## src/rtl/prm_accum_pkg.sv

```systemverilog
// Shared types and helpers for the PRM edge-mask accumulator: state encoding,
// safe clog2 and a word popcount.
package prm_accum_pkg;

    localparam int VOX_W_DEF = 15;
    // Widest read word the popcount helper handles; narrower words are zero-extended.
    localparam int POP_MAX_W = 64;

    typedef enum logic {
        ACC   = 1'b0,
        COUNT = 1'b1
    } state_t;

    // Never returns 0 so a single-word bank still gets a 1-bit address.
    function automatic int clog2_safe(input int n);
        int r;
        r = 1;
        while ((1 << r) < n) r = r + 1;
        return r;
    endfunction

    function automatic int unsigned popcount(input logic [POP_MAX_W-1:0] v);
        int unsigned c;
        c = 0;
        for (int i = 0; i < POP_MAX_W; i++) c = c + 32'(v[i]);
        return c;
    endfunction

endpackage

```

## src/rtl/prm_edge_mask_accum_popcnt.sv

```systemverilog
// Combinational popcount of one read-width word of the committed edge bitmap.
module prm_mask_popcnt
    import prm_accum_pkg::*;
#(
    parameter  int RD_W = 16,
    localparam int PC_W = clog2_safe(RD_W + 1)
)(
    input  logic [RD_W-1:0] i_word,
    output logic [PC_W-1:0] o_count
);

    logic [POP_MAX_W-1:0] w_ext;

    assign w_ext   = POP_MAX_W'(i_word);
    assign o_count = PC_W'(popcount(w_ext));

endmodule

```

## src/rtl/prm_edge_mask_accum.sv

```systemverilog
// Streams voxel codes into the edge-checker bank, ORs the returned masks over a
// frame, commits the blocked-edge bitmap and counts blocked edges word-serially.
module prm_edge_mask_accum
    import prm_accum_pkg::*;
#(
    parameter  int VOX_W  = VOX_W_DEF,
    parameter  int EDGE_W = 64,
    parameter  int RD_W   = 16,
    parameter  int CNT_W  = 16,
    localparam int WORDS  = EDGE_W / RD_W,
    localparam int AW     = clog2_safe(WORDS),
    localparam int PC_W   = clog2_safe(RD_W + 1)
)(
    input  logic              clk,
    input  logic              rst,
    input  logic              vox_valid,
    output logic              vox_ready,
    input  logic [VOX_W-1:0]  vox_code,
    input  logic              vox_last,
    input  logic              abort,
    output logic [VOX_W-1:0]  chk_code,
    input  logic [EDGE_W-1:0] chk_mask,
    input  logic [AW-1:0]     rd_addr,
    output logic [RD_W-1:0]   rd_data,
    output logic              frame_valid,
    output logic              frame_done,
    output logic [CNT_W-1:0]  vox_cnt,
    output logic [CNT_W-1:0]  blocked_cnt
);

    state_t            r_state;
    state_t            w_state_nxt;
    logic              r_pipe_valid;
    logic              r_pipe_last;
    logic [VOX_W-1:0]  r_chk_code;
    logic [EDGE_W-1:0] r_acc;
    logic [EDGE_W-1:0] r_out_bank;
    logic [CNT_W-1:0]  r_run_cnt;
    logic [CNT_W-1:0]  r_vox_cnt;
    logic [CNT_W-1:0]  r_blocked_cnt;
    logic [CNT_W-1:0]  r_sum;
    logic [AW-1:0]     r_idx;
    logic              r_frame_valid;
    logic              r_frame_done;
    logic [RD_W-1:0]   r_rd_data;

    logic              w_vox_ready;
    logic              w_accept;
    logic              w_commit;
    logic              w_count_last;
    logic [PC_W-1:0]   w_pop;
    logic [RD_W-1:0]   w_words [WORDS];

    for (genvar g = 0; g < WORDS; g++) begin : g_words
        assign w_words[g] = r_out_bank[g*RD_W +: RD_W];
    end

    prm_mask_popcnt #(
        .RD_W    (RD_W)
    ) u_popcnt (
        .i_word  (w_words[r_idx]),
        .o_count (w_pop)
    );

    always_ff @(posedge clk or posedge rst) begin
        if (rst) r_state <= ACC;
        else     r_state <= w_state_nxt;
    end

    // A committing last beat blocks intake for one cycle; abort wins over that commit.
    always_comb begin
        w_state_nxt  = r_state;
        w_vox_ready  = 1'b0;
        w_commit     = 1'b0;
        w_count_last = 1'b0;
        case (r_state)
            ACC: begin
                w_vox_ready = !(r_pipe_valid && r_pipe_last) && !abort;
                w_commit    = r_pipe_valid && r_pipe_last && !abort;
                if (w_commit) w_state_nxt = COUNT;
            end
            COUNT: begin
                w_count_last = (r_idx == AW'(WORDS - 1));
                if (w_count_last) w_state_nxt = ACC;
            end
            default: w_state_nxt = ACC;
        endcase
    end

    assign w_accept = vox_valid && w_vox_ready;

    always_ff @(posedge clk or posedge rst) begin
        if (rst) begin
            r_chk_code   <= '0;
            r_pipe_valid <= 1'b0;
            r_pipe_last  <= 1'b0;
            r_run_cnt    <= '0;
        end else begin
            if (w_accept) begin
                r_chk_code   <= vox_code;
                r_pipe_valid <= 1'b1;
                r_pipe_last  <= vox_last;
            end else begin
                r_pipe_valid <= 1'b0;
                r_pipe_last  <= 1'b0;
            end
            if ((r_state == ACC) && abort)             r_run_cnt <= '0;
            else if (w_commit)                         r_run_cnt <= '0;
            else if (w_accept && (r_run_cnt != '1))    r_run_cnt <= r_run_cnt + CNT_W'(1);
        end
    end

    // Stage 2: fold the checker result of the registered code into the frame.
    always_ff @(posedge clk or posedge rst) begin
        if (rst) begin
            r_acc         <= '0;
            r_out_bank    <= '0;
            r_vox_cnt     <= '0;
            r_frame_valid <= 1'b0;
        end else begin
            if ((r_state == ACC) && abort) r_acc <= '0;
            else if (r_pipe_valid)         r_acc <= r_pipe_last ? '0 : (r_acc | chk_mask);
            if (w_commit) begin
                r_out_bank    <= r_acc | chk_mask;
                r_vox_cnt     <= r_run_cnt;
                r_frame_valid <= 1'b1;
            end
        end
    end

    always_ff @(posedge clk or posedge rst) begin
        if (rst) begin
            r_idx         <= '0;
            r_sum         <= '0;
            r_blocked_cnt <= '0;
            r_frame_done  <= 1'b0;
        end else begin
            if (w_commit) begin
                r_idx <= '0;
                r_sum <= '0;
            end else if (r_state == COUNT) begin
                r_idx <= r_idx + AW'(1);
                r_sum <= r_sum + CNT_W'(w_pop);
            end
            if (w_count_last) r_blocked_cnt <= r_sum + CNT_W'(w_pop);
            r_frame_done <= w_count_last;
        end
    end

    always_ff @(posedge clk or posedge rst) begin
        if (rst)                                          r_rd_data <= '0;
        else if ({1'b0, rd_addr} < (AW + 1)'(WORDS))      r_rd_data <= w_words[rd_addr];
        else                                              r_rd_data <= '0;
    end

    assign vox_ready   = w_vox_ready;
    assign chk_code    = r_chk_code;
    assign rd_data     = r_rd_data;
    assign frame_valid = r_frame_valid;
    assign frame_done  = r_frame_done;
    assign vox_cnt     = r_vox_cnt;
    assign blocked_cnt = r_blocked_cnt;

endmodule
```

## config.mk

```make
export PLATFORM = asap7
export DESIGN_NAME = prm_edge_mask_accum
export DESIGN_NICKNAME = d
export VERILOG_FILES = /design/src/rtl/prm_accum_pkg.sv /design/src/rtl/prm_edge_mask_accum_popcnt.sv /design/src/rtl/prm_edge_mask_accum.sv
export SDC_FILE = /design/constraint.sdc
export NUM_CORES = 1
export LEC_CHECK = 0
export BUFFER_PORTS_ARGS = -buffer_cell BUFx4_ASAP7_75t_R
export CAP_MARGIN = 20
export CORE_ASPECT_RATIO = 0.6
export CORE_MARGIN = 1.5
export CORE_UTILIZATION = 55
export CORNER = TC
export DETAILED_ROUTE_END_ITERATION = 8
export PLACE_DENSITY_LB_ADDON = 0.15
export SLEW_MARGIN = 20
export SYNTH_ARGS = -nofsm -noshare
export SYNTH_HDL_FRONTEND = slang
export SYNTH_SLANG_ARGS = --single-unit
```

## constraint.sdc

```tcl
# times in ps, capacitances in fF
create_clock -name clk -period 1160 [get_ports clk]
set_input_delay 174 -clock clk [delete_from_list [all_inputs] [get_ports clk]]
set_output_delay 174 -clock clk [all_outputs]
set_load 1 [all_outputs]
```

==> results of run 1 <==
worst max-delay path by stage:
stage                     depth (start not counted)     start               to  slack (ps)
after floorplan                                  25  r_idx[0]  blocked_cnt[15]         203
final                                            23  r_idx[0]  blocked_cnt[15]         110
after CTS                                        23  r_idx[0]  blocked_cnt[15]         119
after global placement                           22  r_idx[0]  blocked_cnt[15]         147
after global routing                             23  r_idx[0]        r_sum[14]          72
after detailed placement                         23  r_idx[0]  blocked_cnt[15]         125
state kept, by name (all words and copies together) (netlist names):
signal / count
blocked_cnt: 16
chk_code: 15
frame_done: 1
frame_valid: 1
r_acc: 64
r_idx: 2
r_out_bank: 64
r_pipe_last: 1
r_pipe_valid: 1
r_run_cnt: 16
r_state: 1
r_sum: 16
rd_data: 16
vox_cnt: 16
critical path: cells and delay by family (launching register included):
| family | cells | cell delay (ps) |
|---|---|---|
| compound gates | 5 | 135 |
| simple gates | 6 | 235 |
| flops | 1 | 90 |
| xor+xnor | 1 | 28 |
| fa+ha+maj | 7 | 433 |
| buf+inv | 4 | 97 |
per-layer routing:
| metal | vias up | share of wire (%) | track usage, % |
|---|---|---|---|
| M1 | 4304 | - | - |
| M2 | 6654 | 37 | 24.63 |
| M3 | 835 | 46 | 18.62 |
| M4 | 126 | 13 | 3.918 |
| M5 | 2 | 3.5 | 2.064 |
| M6 | 0 | 0 | 0 |
| M7 | - | 0 | 0 |
cell usage after synthesis, types with 12 or more instances:
master and n:
BUFx2 69, OAI21x1 12, OR2x2 27, AO21x1 62, AO32x1 61, INVx1 222, OA21x2 115, DFFASRHQNx1 230
OR3x1 83, AND2x2 36, XNOR2x2 14, NOR2x1 33, OA211x2 34, AND3x1 17, NAND2x1 73
kinds of logic after synthesis:
kind of cell	count (synthesis)	share of synthesized area, %
simple gates	285	14.85
other cells	1	0.02560
fa+ha+maj	14	1.544
compound gates	327	21.54
buf+inv	298	9.053
xor+xnor	21	1.971
flops	230	51.02
layout make-up:
class                      count  area, sq um
clock inverter                 5       0.4520
sequential                   230        87.19
tie                          230        10.06
multi-input combinational    647        68.18
tap                          100        2.916
fill                        1602        106.5
clock buffer                  17        4.461
timing repair buffer         162        17.25
inverter                     224        9.871
through the flow:
stage	cell area (sq um)	utilization, %	cells	worst slack, ps
2_1_floorplan	180.9	-	1405	203.0
3_3_place_gp	194.6	63.40	1591	147.3
3_5_place_dp	194.6	63.40	1591	124.7
4_1_cts	199.5	65.00	1613	119.4
5_1_grt	200.4	65.29	1615	71.55
6_report	200.4	65.29	1615	109.7
==> metrics.md, run 1 <==
| Metric | Value |
|---|---|
| Ports | `between 150 and 200` |
| Ys Warns | `1` |
| Synthesized area | `about 170 sq um` |
| GRT overflow | `0` |
| Synth area leader | `DFFASRHQNx1` |
| Htree depth | `1` |
| FFs w/ async S/R, synth | `between 90% and 100%` |
| Sequential share of the synthesized area | `between 50% and 60%` |
| Vias in the first global route | `~11000` |
| Initial core utilization | `around 56%` |
| WHS | `~57 ps` |
| Most frequent CP cell | `FAx1` |
| Slew Limit Headroom | `26.66%` |
| Worst-path clk slew | `17 ps` |
| M4 Wirelength | `roughly 470 um` |
| Worst r2r path cells | `23` |
| Hold path start | `frame_valid` |
| Layout area overhead | `17.26%` |
| First-pass DRT Iterations | `4` |
| Max incr delay on CP | `107 ps` |
| Slowest cell on crit path | `FAx1` |
| Fin. Hold Viols | `0` |
| Mapped Cells | `about 1200` |
| Core area | `just over 300 sq um` |
| Worst path cell trace | `BUFx6f, NAND2x1, OA211x2, INVx1, OA21x2, FAx1, FAx1, OR2x2, AOI221x1, AO21x1, OR2x2, XNOR2x2, FAx1, FAx1, INVx1, FAx1, INVx1, FAx1, AND2x2, MAJx2, OR3x1, OR4x1, OA211x2` |
| Hold WC Path Type | `flip-flop to flip-flop` |
| Setup TNS | `0 ps` |
| Crit path DAT | `1126 ps` |
| CTS max path bufs | `3` |
| Fin crit share | `90.54%` |
| Die Width | `between 20 and 30 um` |
| N_diodes | `0` |
| Final Setup Violations | `0` |
| Final ANT Viol Nets | `0` |
| Nets | `around 1600` |
| Post-CTS resize count | `0` |
| Flops & latches, synth | `between 200 and 250` |
| Worst-Margin Slew | `between 200 and 250 ps` |
| Distinct cells, synth | `39` |
| Die Footprint | `roughly 430 sq um` |
| Wl on M2 | `1348 um` |
| Fmax | `approximately 950 MHz` |
| Mapped Avg Cell Area | `approximately 0.15 sq um` |
| Synth top area share | `51.02%` |
| Worst Path Max Fanout | `a little over 50` |
| Outcome | `finished clean` |
| Final Max Slew Viols | `0` |
| Worst clock skew | `between 7 and 8 ps` |
| Overall routing resource usage | `9.982%` |
| Largest net degree at the start of global routing | `160` |
| Global placement routability congestion | `around 0.58` |
| Count of unresolved DRC violations after routing | `0` |
| Post-synth top flop | `DFFASRHQNx1` |
| Vias/cell | `7.381` |
| First-pass GRT wire length | `approximately 5700 um` |
| Cts hold-fix bufs | `0` |
| Reg-to-reg endpoint | `blocked_cnt[15]` |
| Minimum clock period after layout | `1050 ps` |
| RSZ-0062 raised after global routing | `no` |
| Die extent in y | `roughly 17 um` |
| Via count | `around 12000` |
| Share of layout cells above drive strength 1 | `about 29%` |
| Postcts setup bufs | `0` |
| Critical path class | `flip-flop to flip-flop` |
| WHS Endpoint | `frame_valid` |
| Worst skew pair latency | `approximately 84 ps` |
| Worst EP required | `1236 ps` |
| Reg-to-Reg Start | `r_idx[0]` |
| M3 wire length | `roughly 1700 um` |
| CTS tree | `built` |
| WL final | `between 3000 and 4000 um` |
| Total clock buffers created by CTS | `13` |
| Reg-to-reg slack, setup | `~110 ps` |
| Port Buf Inserts | `between 150 and 200` |
| Crit. End Element | `flip-flop` |
| Hold path cells | `1` |
| CP startpoint kind | `flip-flop` |
| Starting DRC count in detailed routing | `between 400 and 500` |
| Commonest cells after routing, fill and taps aside | `DFFASRHQNx1 (230), TIEHIx1 (230), INVx1 (221)` |
| Sinks on Clock Net | `230` |
| Clk root buf | `BUFx8` |
| WL per Instance | `roughly 2.2 um` |
| Rows | `50` |
| Max_cap viols | `0` |
| Largest cells by area after synthesis | `DFFASRHQNx1 (51%), OA21x2 (6.9%), INVx1 (5.7%)` |
| Post-DP HPWL | `2539 um` |
Power of run 1 is not shown: default switching activity piles up to over one toggle a cycle in this logic, so the estimate is an artifact.
==> run 2: changes to the inputs <==
--- a/config.mk
+++ b/config.mk
@@ -5,11 +5,13 @@
 export SDC_FILE = /design/constraint.sdc
 export NUM_CORES = 1
 export LEC_CHECK = 0
-export BUFFER_PORTS_ARGS = -buffer_cell BUFx4_ASAP7_75t_R
+export BUFFER_PORTS_ARGS = -buffer_cell BUFx3_ASAP7_75t_R
 export CAP_MARGIN = 20
+export CELL_PAD_IN_SITES_DETAIL_PLACEMENT = 1
+export CELL_PAD_IN_SITES_GLOBAL_PLACEMENT = 1
 export CORE_ASPECT_RATIO = 0.6
 export CORE_MARGIN = 1.5
-export CORE_UTILIZATION = 55
+export CORE_UTILIZATION = 38
 export CORNER = TC
 export DETAILED_ROUTE_END_ITERATION = 8
 export PLACE_DENSITY_LB_ADDON = 0.15
==> metrics.md, run 2 (synthesis gave the netlist of run 1 again) <==
| Metric | Value |
|---|---|
| Worst-Margin Slew | `between 200 and 250 ps` |
| CTS tree | `built` |
| Worst path cell trace | `INVx2, AO211x2, AND2x2, XNOR2x2, FAx1, INVx1, FAx1, OR2x2, AOI221x1, AO21x1, OR2x2, XNOR2x2, FAx1, FAx1, INVx1, FAx1, INVx1, FAx1, AND2x2, MAJx2, OR3x1, OR4x1, OA211x2` |
| Buf+Inv Stages, Crit Path | `4` |
| Commonest cells after routing, fill and taps aside | `DFFASRHQNx1 (230), TIEHIx1 (230), INVx1 (221)` |
| Worst clock skew | `around 11 ps` |
| Crit path DAT | `around 1100 ps` |
| Hold WC Path Type | `flip-flop to flip-flop` |
| Vias/cell | `7.161` |
| Worst skew pair latency | `between 80 and 90 ps` |
| CP startpoint kind | `flip-flop` |
| Core area | `about 440 sq um` |
| Final ANT Viol Nets | `0` |
| Number of fill cells | `~2800` |
| Minimum clock period after layout | `around 1100 ps` |
| Cts hold-fix bufs | `0` |
| Die Footprint | `roughly 590 sq um` |
| Port Buf Inserts | `151` |
| Max incr delay on CP | `about 110 ps` |
| Postcts setup bufs | `0` |
| Slew Limit Headroom | `between 20 and 30%` |
| WL final | `4050 um` |
| Vias in the first global route | `11050` |
| Overall routing resource usage | `roughly 8.1%` |
| Fmax | `~940 MHz` |
| Crit. End Element | `flip-flop` |
| Setup TNS | `0 ps` |
| Total clock buffers created by CTS | `14` |
| Clk root buf | `BUFx8` |
| Worst path top cell family by delay | `adder cells` |
| Final Max Slew Viols | `0` |
| First-pass DRT Iterations | `4` |
| RSZ-0062 raised after global routing | `no` |
| Fin crit share | `~92%` |
| Initial core utilization | `between 30 and 40%` |
| Slowest cell on crit path | `FAx1` |
| Fin. Hold Viols | `0` |
| WL per Instance | `around 2.4 um` |
| Seq. cell area | `slightly below 90 sq um` |
| Max_cap viols | `0` |
| Die extent in y | `roughly 20 um` |
| Starting DRC count in detailed routing | `263` |
| Worst Path Max Fanout | `11` |
| Critical path class | `flip-flop to flip-flop` |
| Post-CTS resize count | `0` |
| Via count | `between 10000 and 15000` |
| Count of unresolved DRC violations after routing | `0` |
| Layout area overhead | `16.69%` |
| Share of layout cells above drive strength 1 | `slightly below 30%` |
| First-pass GRT wire length | `around 6200 um` |
| Worst-path clk slew | `approximately 17 ps` |
| Worst EP required | `~1200 ps` |
| Ports | `152` |
| CTS max path bufs | `3` |
| N_diodes | `0` |
| Most frequent CP cell | `FAx1` |
| GRT overflow | `0` |
| Die Width | `30.38 um` |
| Multi-input logic area | `between 60 and 70 sq um` |
| Final Setup Violations | `0` |
| Nets | `1608` |
| Post-DP HPWL | `about 2800 um` |
| Sinks on Clock Net | `between 200 and 250` |
| Global placement routability congestion | `approximately 0.55` |
| Largest regs | `r_acc (64), r_out_bank (64)` |
| Rows | `60` |
| Outcome | `finished clean` |
| Largest net degree at the start of global routing | `73` |
| Htree depth | `1` |
==> run 2: worst paths after layout <==
check | start | endpoint | slack, ps | cells after the start
max | r_idx[0] | blocked_cnt[15] | 94 | 23
min | frame_valid | frame_valid | 56 | 1
max in group asynchronous | rst | r_out_bank[38] | 866 | 3
max reg2reg | r_idx[0] | blocked_cnt[15] | 94 | 23
min in group asynchronous | rst | r_acc[57] | 111 | 2
min reg2reg | frame_valid | frame_valid | 56 | 1
==> run 2: final cells by class <==
type | instances | area share [%]
flip-flops and latches | 230 | 43.73
tie cells | 230 | 5.045
clock buffers | 19 | 2.457
well taps | 151 | 2.208
clock inverters | 2 | 0.1974
multi-input cells | 647 | 34.19
repair buffers | 164 | 7.224
inverters | 224 | 4.950
==> run 2: layer usage <==
metal  vias to the layer above  wire [um]  part of all wire, %  GRT usage [%]
M7                           -          0                    0              0
M3                         559       1843                   46          15.10
M4                         120        305                  7.5          2.307
M2                        6951       1756                   43          20.62
M5                           0        144                  3.6          1.745
M1                        4308          -                    -              -
M6                           0          0                    0              0
==> run 2: stage by stage <==
step                util, %  cell area, sq um  hold WS (ps)  setup slack, ps  instances
detailed placement    43.85             194.1         56.98            108.1       1646
CTS                   45.05             199.4         56.99            97.48       1667
global placement      43.85             194.1         56.13            123.7       1646
finish                45.05             199.4         56.20            93.71       1667
global route          45.05             199.4         59.25            47.33       1667
floorplan                 -             180.9         53.90            203.0       1405
Power of run 2 is left out for the same reason.
==> run 3: changes to the inputs <==
--- a/config.mk
+++ b/config.mk
@@ -15,6 +15,7 @@
 export CORNER = TC
 export DETAILED_ROUTE_END_ITERATION = 8
 export PLACE_DENSITY_LB_ADDON = 0.15
+export RECOVER_POWER = 100
 export SLEW_MARGIN = 20
 export SYNTH_ARGS = -nofsm -noshare
 export SYNTH_HDL_FRONTEND = slang
==> metrics.md, run 3 (synthesis gave the netlist of run 1 again) <==
| Metric | Value |
|---|---|
| Outcome | `finished, violations left` |
| Failing checks | `capacitance limit, slew limit` |
| CTS max path bufs | `3` |
| Core area | `about 440 sq um` |
| Clk root buf | `BUFx8` |
| Multi-input logic area | `68.18 sq um` |
| Htree depth | `1` |
| Sinks on Clock Net | `230` |
| GR M3 Demand/Resource | `roughly 15%` |
| Overall routing resource usage | `between 8 and 9%` |
| Fin. Hold Viols | `0` |
| Worst clock skew | `9.732 ps` |
| CP startpoint | `r_idx[0]` |
| Slew Limit Headroom | `-96.20%` |
| Ports | `roughly 150` |
| Reg-to-Reg Start | `r_idx[0]` |
| First-pass DRT Iterations | `4` |
| Wl on M2 | `around 1800 um` |
| Vias/cell | `a little over 7` |
| Nets | `about 1600` |
| Worst r2r path cells | `23` |
| Crit. End Element | `flip-flop` |
| Total clock buffers created by CTS | `14` |
| Number of fill cells | `~2900` |
| Max_cap viols | `1` |
| M4 Wirelength | `between 300 and 400 um` |
| Worst slack at placement | `108.1 ps` |
| Largest regs | `r_acc (64), r_out_bank (64)` |
| Global placement routability congestion | `0.5540` |
| First-pass GRT wire length | `between 6000 and 7000 um` |
| CP startpoint kind | `flip-flop` |
| Final Worst Setup Slack | `94.66 ps` |
| Initial core utilization | `between 30% and 40%` |
| Seq. cell area | `roughly 87 sq um` |
| WL per Instance | `around 2.4 um` |
| Share of layout cells above drive strength 1 | `28.76%` |
| Layout area overhead | `16.00%` |
| Post-CTS resize count | `0` |
| RSZ-0062 raised after global routing | `no` |
| Hold WC Path Type | `flip-flop to flip-flop` |
| M4 Use GR | `about 2.3%` |
| Critical path class | `flip-flop to flip-flop` |
| Setup TNS | `0 ps` |
| Worst EP required | `~1200 ps` |
| M3 wire length | `1856 um` |
| WL final | `between 4000 and 5000 um` |
| Reg-to-reg slack, setup | `95 ps` |
| Die extent in y | `between 15 and 20 um` |
| Commonest cells after routing, fill and taps aside | `DFFASRHQNx1 (230), TIEHIx1 (230), INVx1 (222)` |
| Final ANT Viol Nets | `0` |
| Port Buf Inserts | `151` |
| Worst-Margin Slew | `between 600 and 700 ps` |
| Final Max Slew Viols | `70` |
| Reg-to-reg endpoint | `blocked_cnt[15]` |
| GRT overflow | `0` |
| Postcts setup bufs | `0` |
| Count of unresolved DRC violations after routing | `0` |
| CTS tree | `built` |
| Post-DP HPWL | `about 2800 um` |
| Fin crit share | `between 90% and 100%` |
| Final Setup Violations | `0` |
| Minimum clock period after layout | `roughly 1100 ps` |
| Via count | `around 12000` |
| Worst-path clk slew | `16 ps` |
| Die Width | `between 30 and 40 um` |
| M2 usage | `~21%` |
| Cts hold-fix bufs | `0` |
| Largest net degree at the start of global routing | `73` |
| Grt peak-use layer | `M2` |
| Die Footprint | `between 500 and 600 sq um` |
| Worst setup path endpoint | `blocked_cnt[15]` |
| Worst Path Max Fanout | `11` |
| Crit path DAT | `approximately 1100 ps` |
| Vias in the first global route | `between 10000 and 15000` |
| Worst skew pair latency | `between 80 and 90 ps` |
| Rows | `60` |
| Fmax | `roughly 940 MHz` |
| N_diodes | `0` |
| Starting DRC count in detailed routing | `316` |
## run 3: cell count changes in the layout (fill, tap and decap cells not counted)
cell	previous run	this run
BUFx3	163	85
BUFx2	2	80
INVx4	1	0
INVx1	221	222
## run 3: how the worst min path moves through the flow
stage	from	to	slack (ps)	depth (start not counted)
global placement	frame_valid	frame_valid	56	1
global route	frame_valid	frame_valid	59	1
floorplan	frame_valid	frame_valid	54	1
detailed placement	frame_valid	frame_valid	57	1
finish	frame_valid	frame_valid	56	1
CTS	frame_valid	frame_valid	57	1
## run 3: layout make-up
type / count / area share, %
clock buffer: 19 / 2.471
sequential: 230 / 43.99
clock inverter: 2 / 0.1986
tie: 230 / 5.075
timing repair buffer: 164 / 6.694
tap: 151 / 2.221
multi-input combinational: 647 / 34.40
inverter: 224 / 4.958
## run 3: worst max-delay path: stages, from the launching register on
cell and delay, ps:
DFFASRHQNx1 97, INVx2 48, AO211x2 51, AND2x2 25
XNOR2x2 36, FAx1 56, INVx1 20, FAx1 45
OR2x2 40, AOI221x1 21, AO21x1 24, OR2x2 23
XNOR2x2 37, FAx1 109, FAx1 90, INVx1 20
FAx1 34, INVx1 24, FAx1 35, AND2x2 32
MAJx2 37, OR3x1 61, OR4x1 46, OA211x2 36
## run 3: stage by stage
step,std cells,utilization [%],instance area (sq um),hold slack (ps)
after floorplan,1405,-,180.9,53.90
after global placement,1646,43.85,194.1,56.13
after detailed placement,1646,43.85,194.1,56.98
after CTS,1667,45.05,199.4,56.99
after global routing,1667,44.78,198.2,59.25
final,1667,44.78,198.2,56.12
## run 3: layer usage
| metal | vias to the layer above | part of all wire [%] |
|---|---|---|
| M6 | 0 | 0 |
| M4 | 122 | 7.5 |
| M1 | 4308 | - |
| M3 | 557 | 46 |
| M2 | 6909 | 43 |
| M7 | - | 0 |
| M5 | 0 | 3.3 |
Power of run 3 is left out for the same reason.
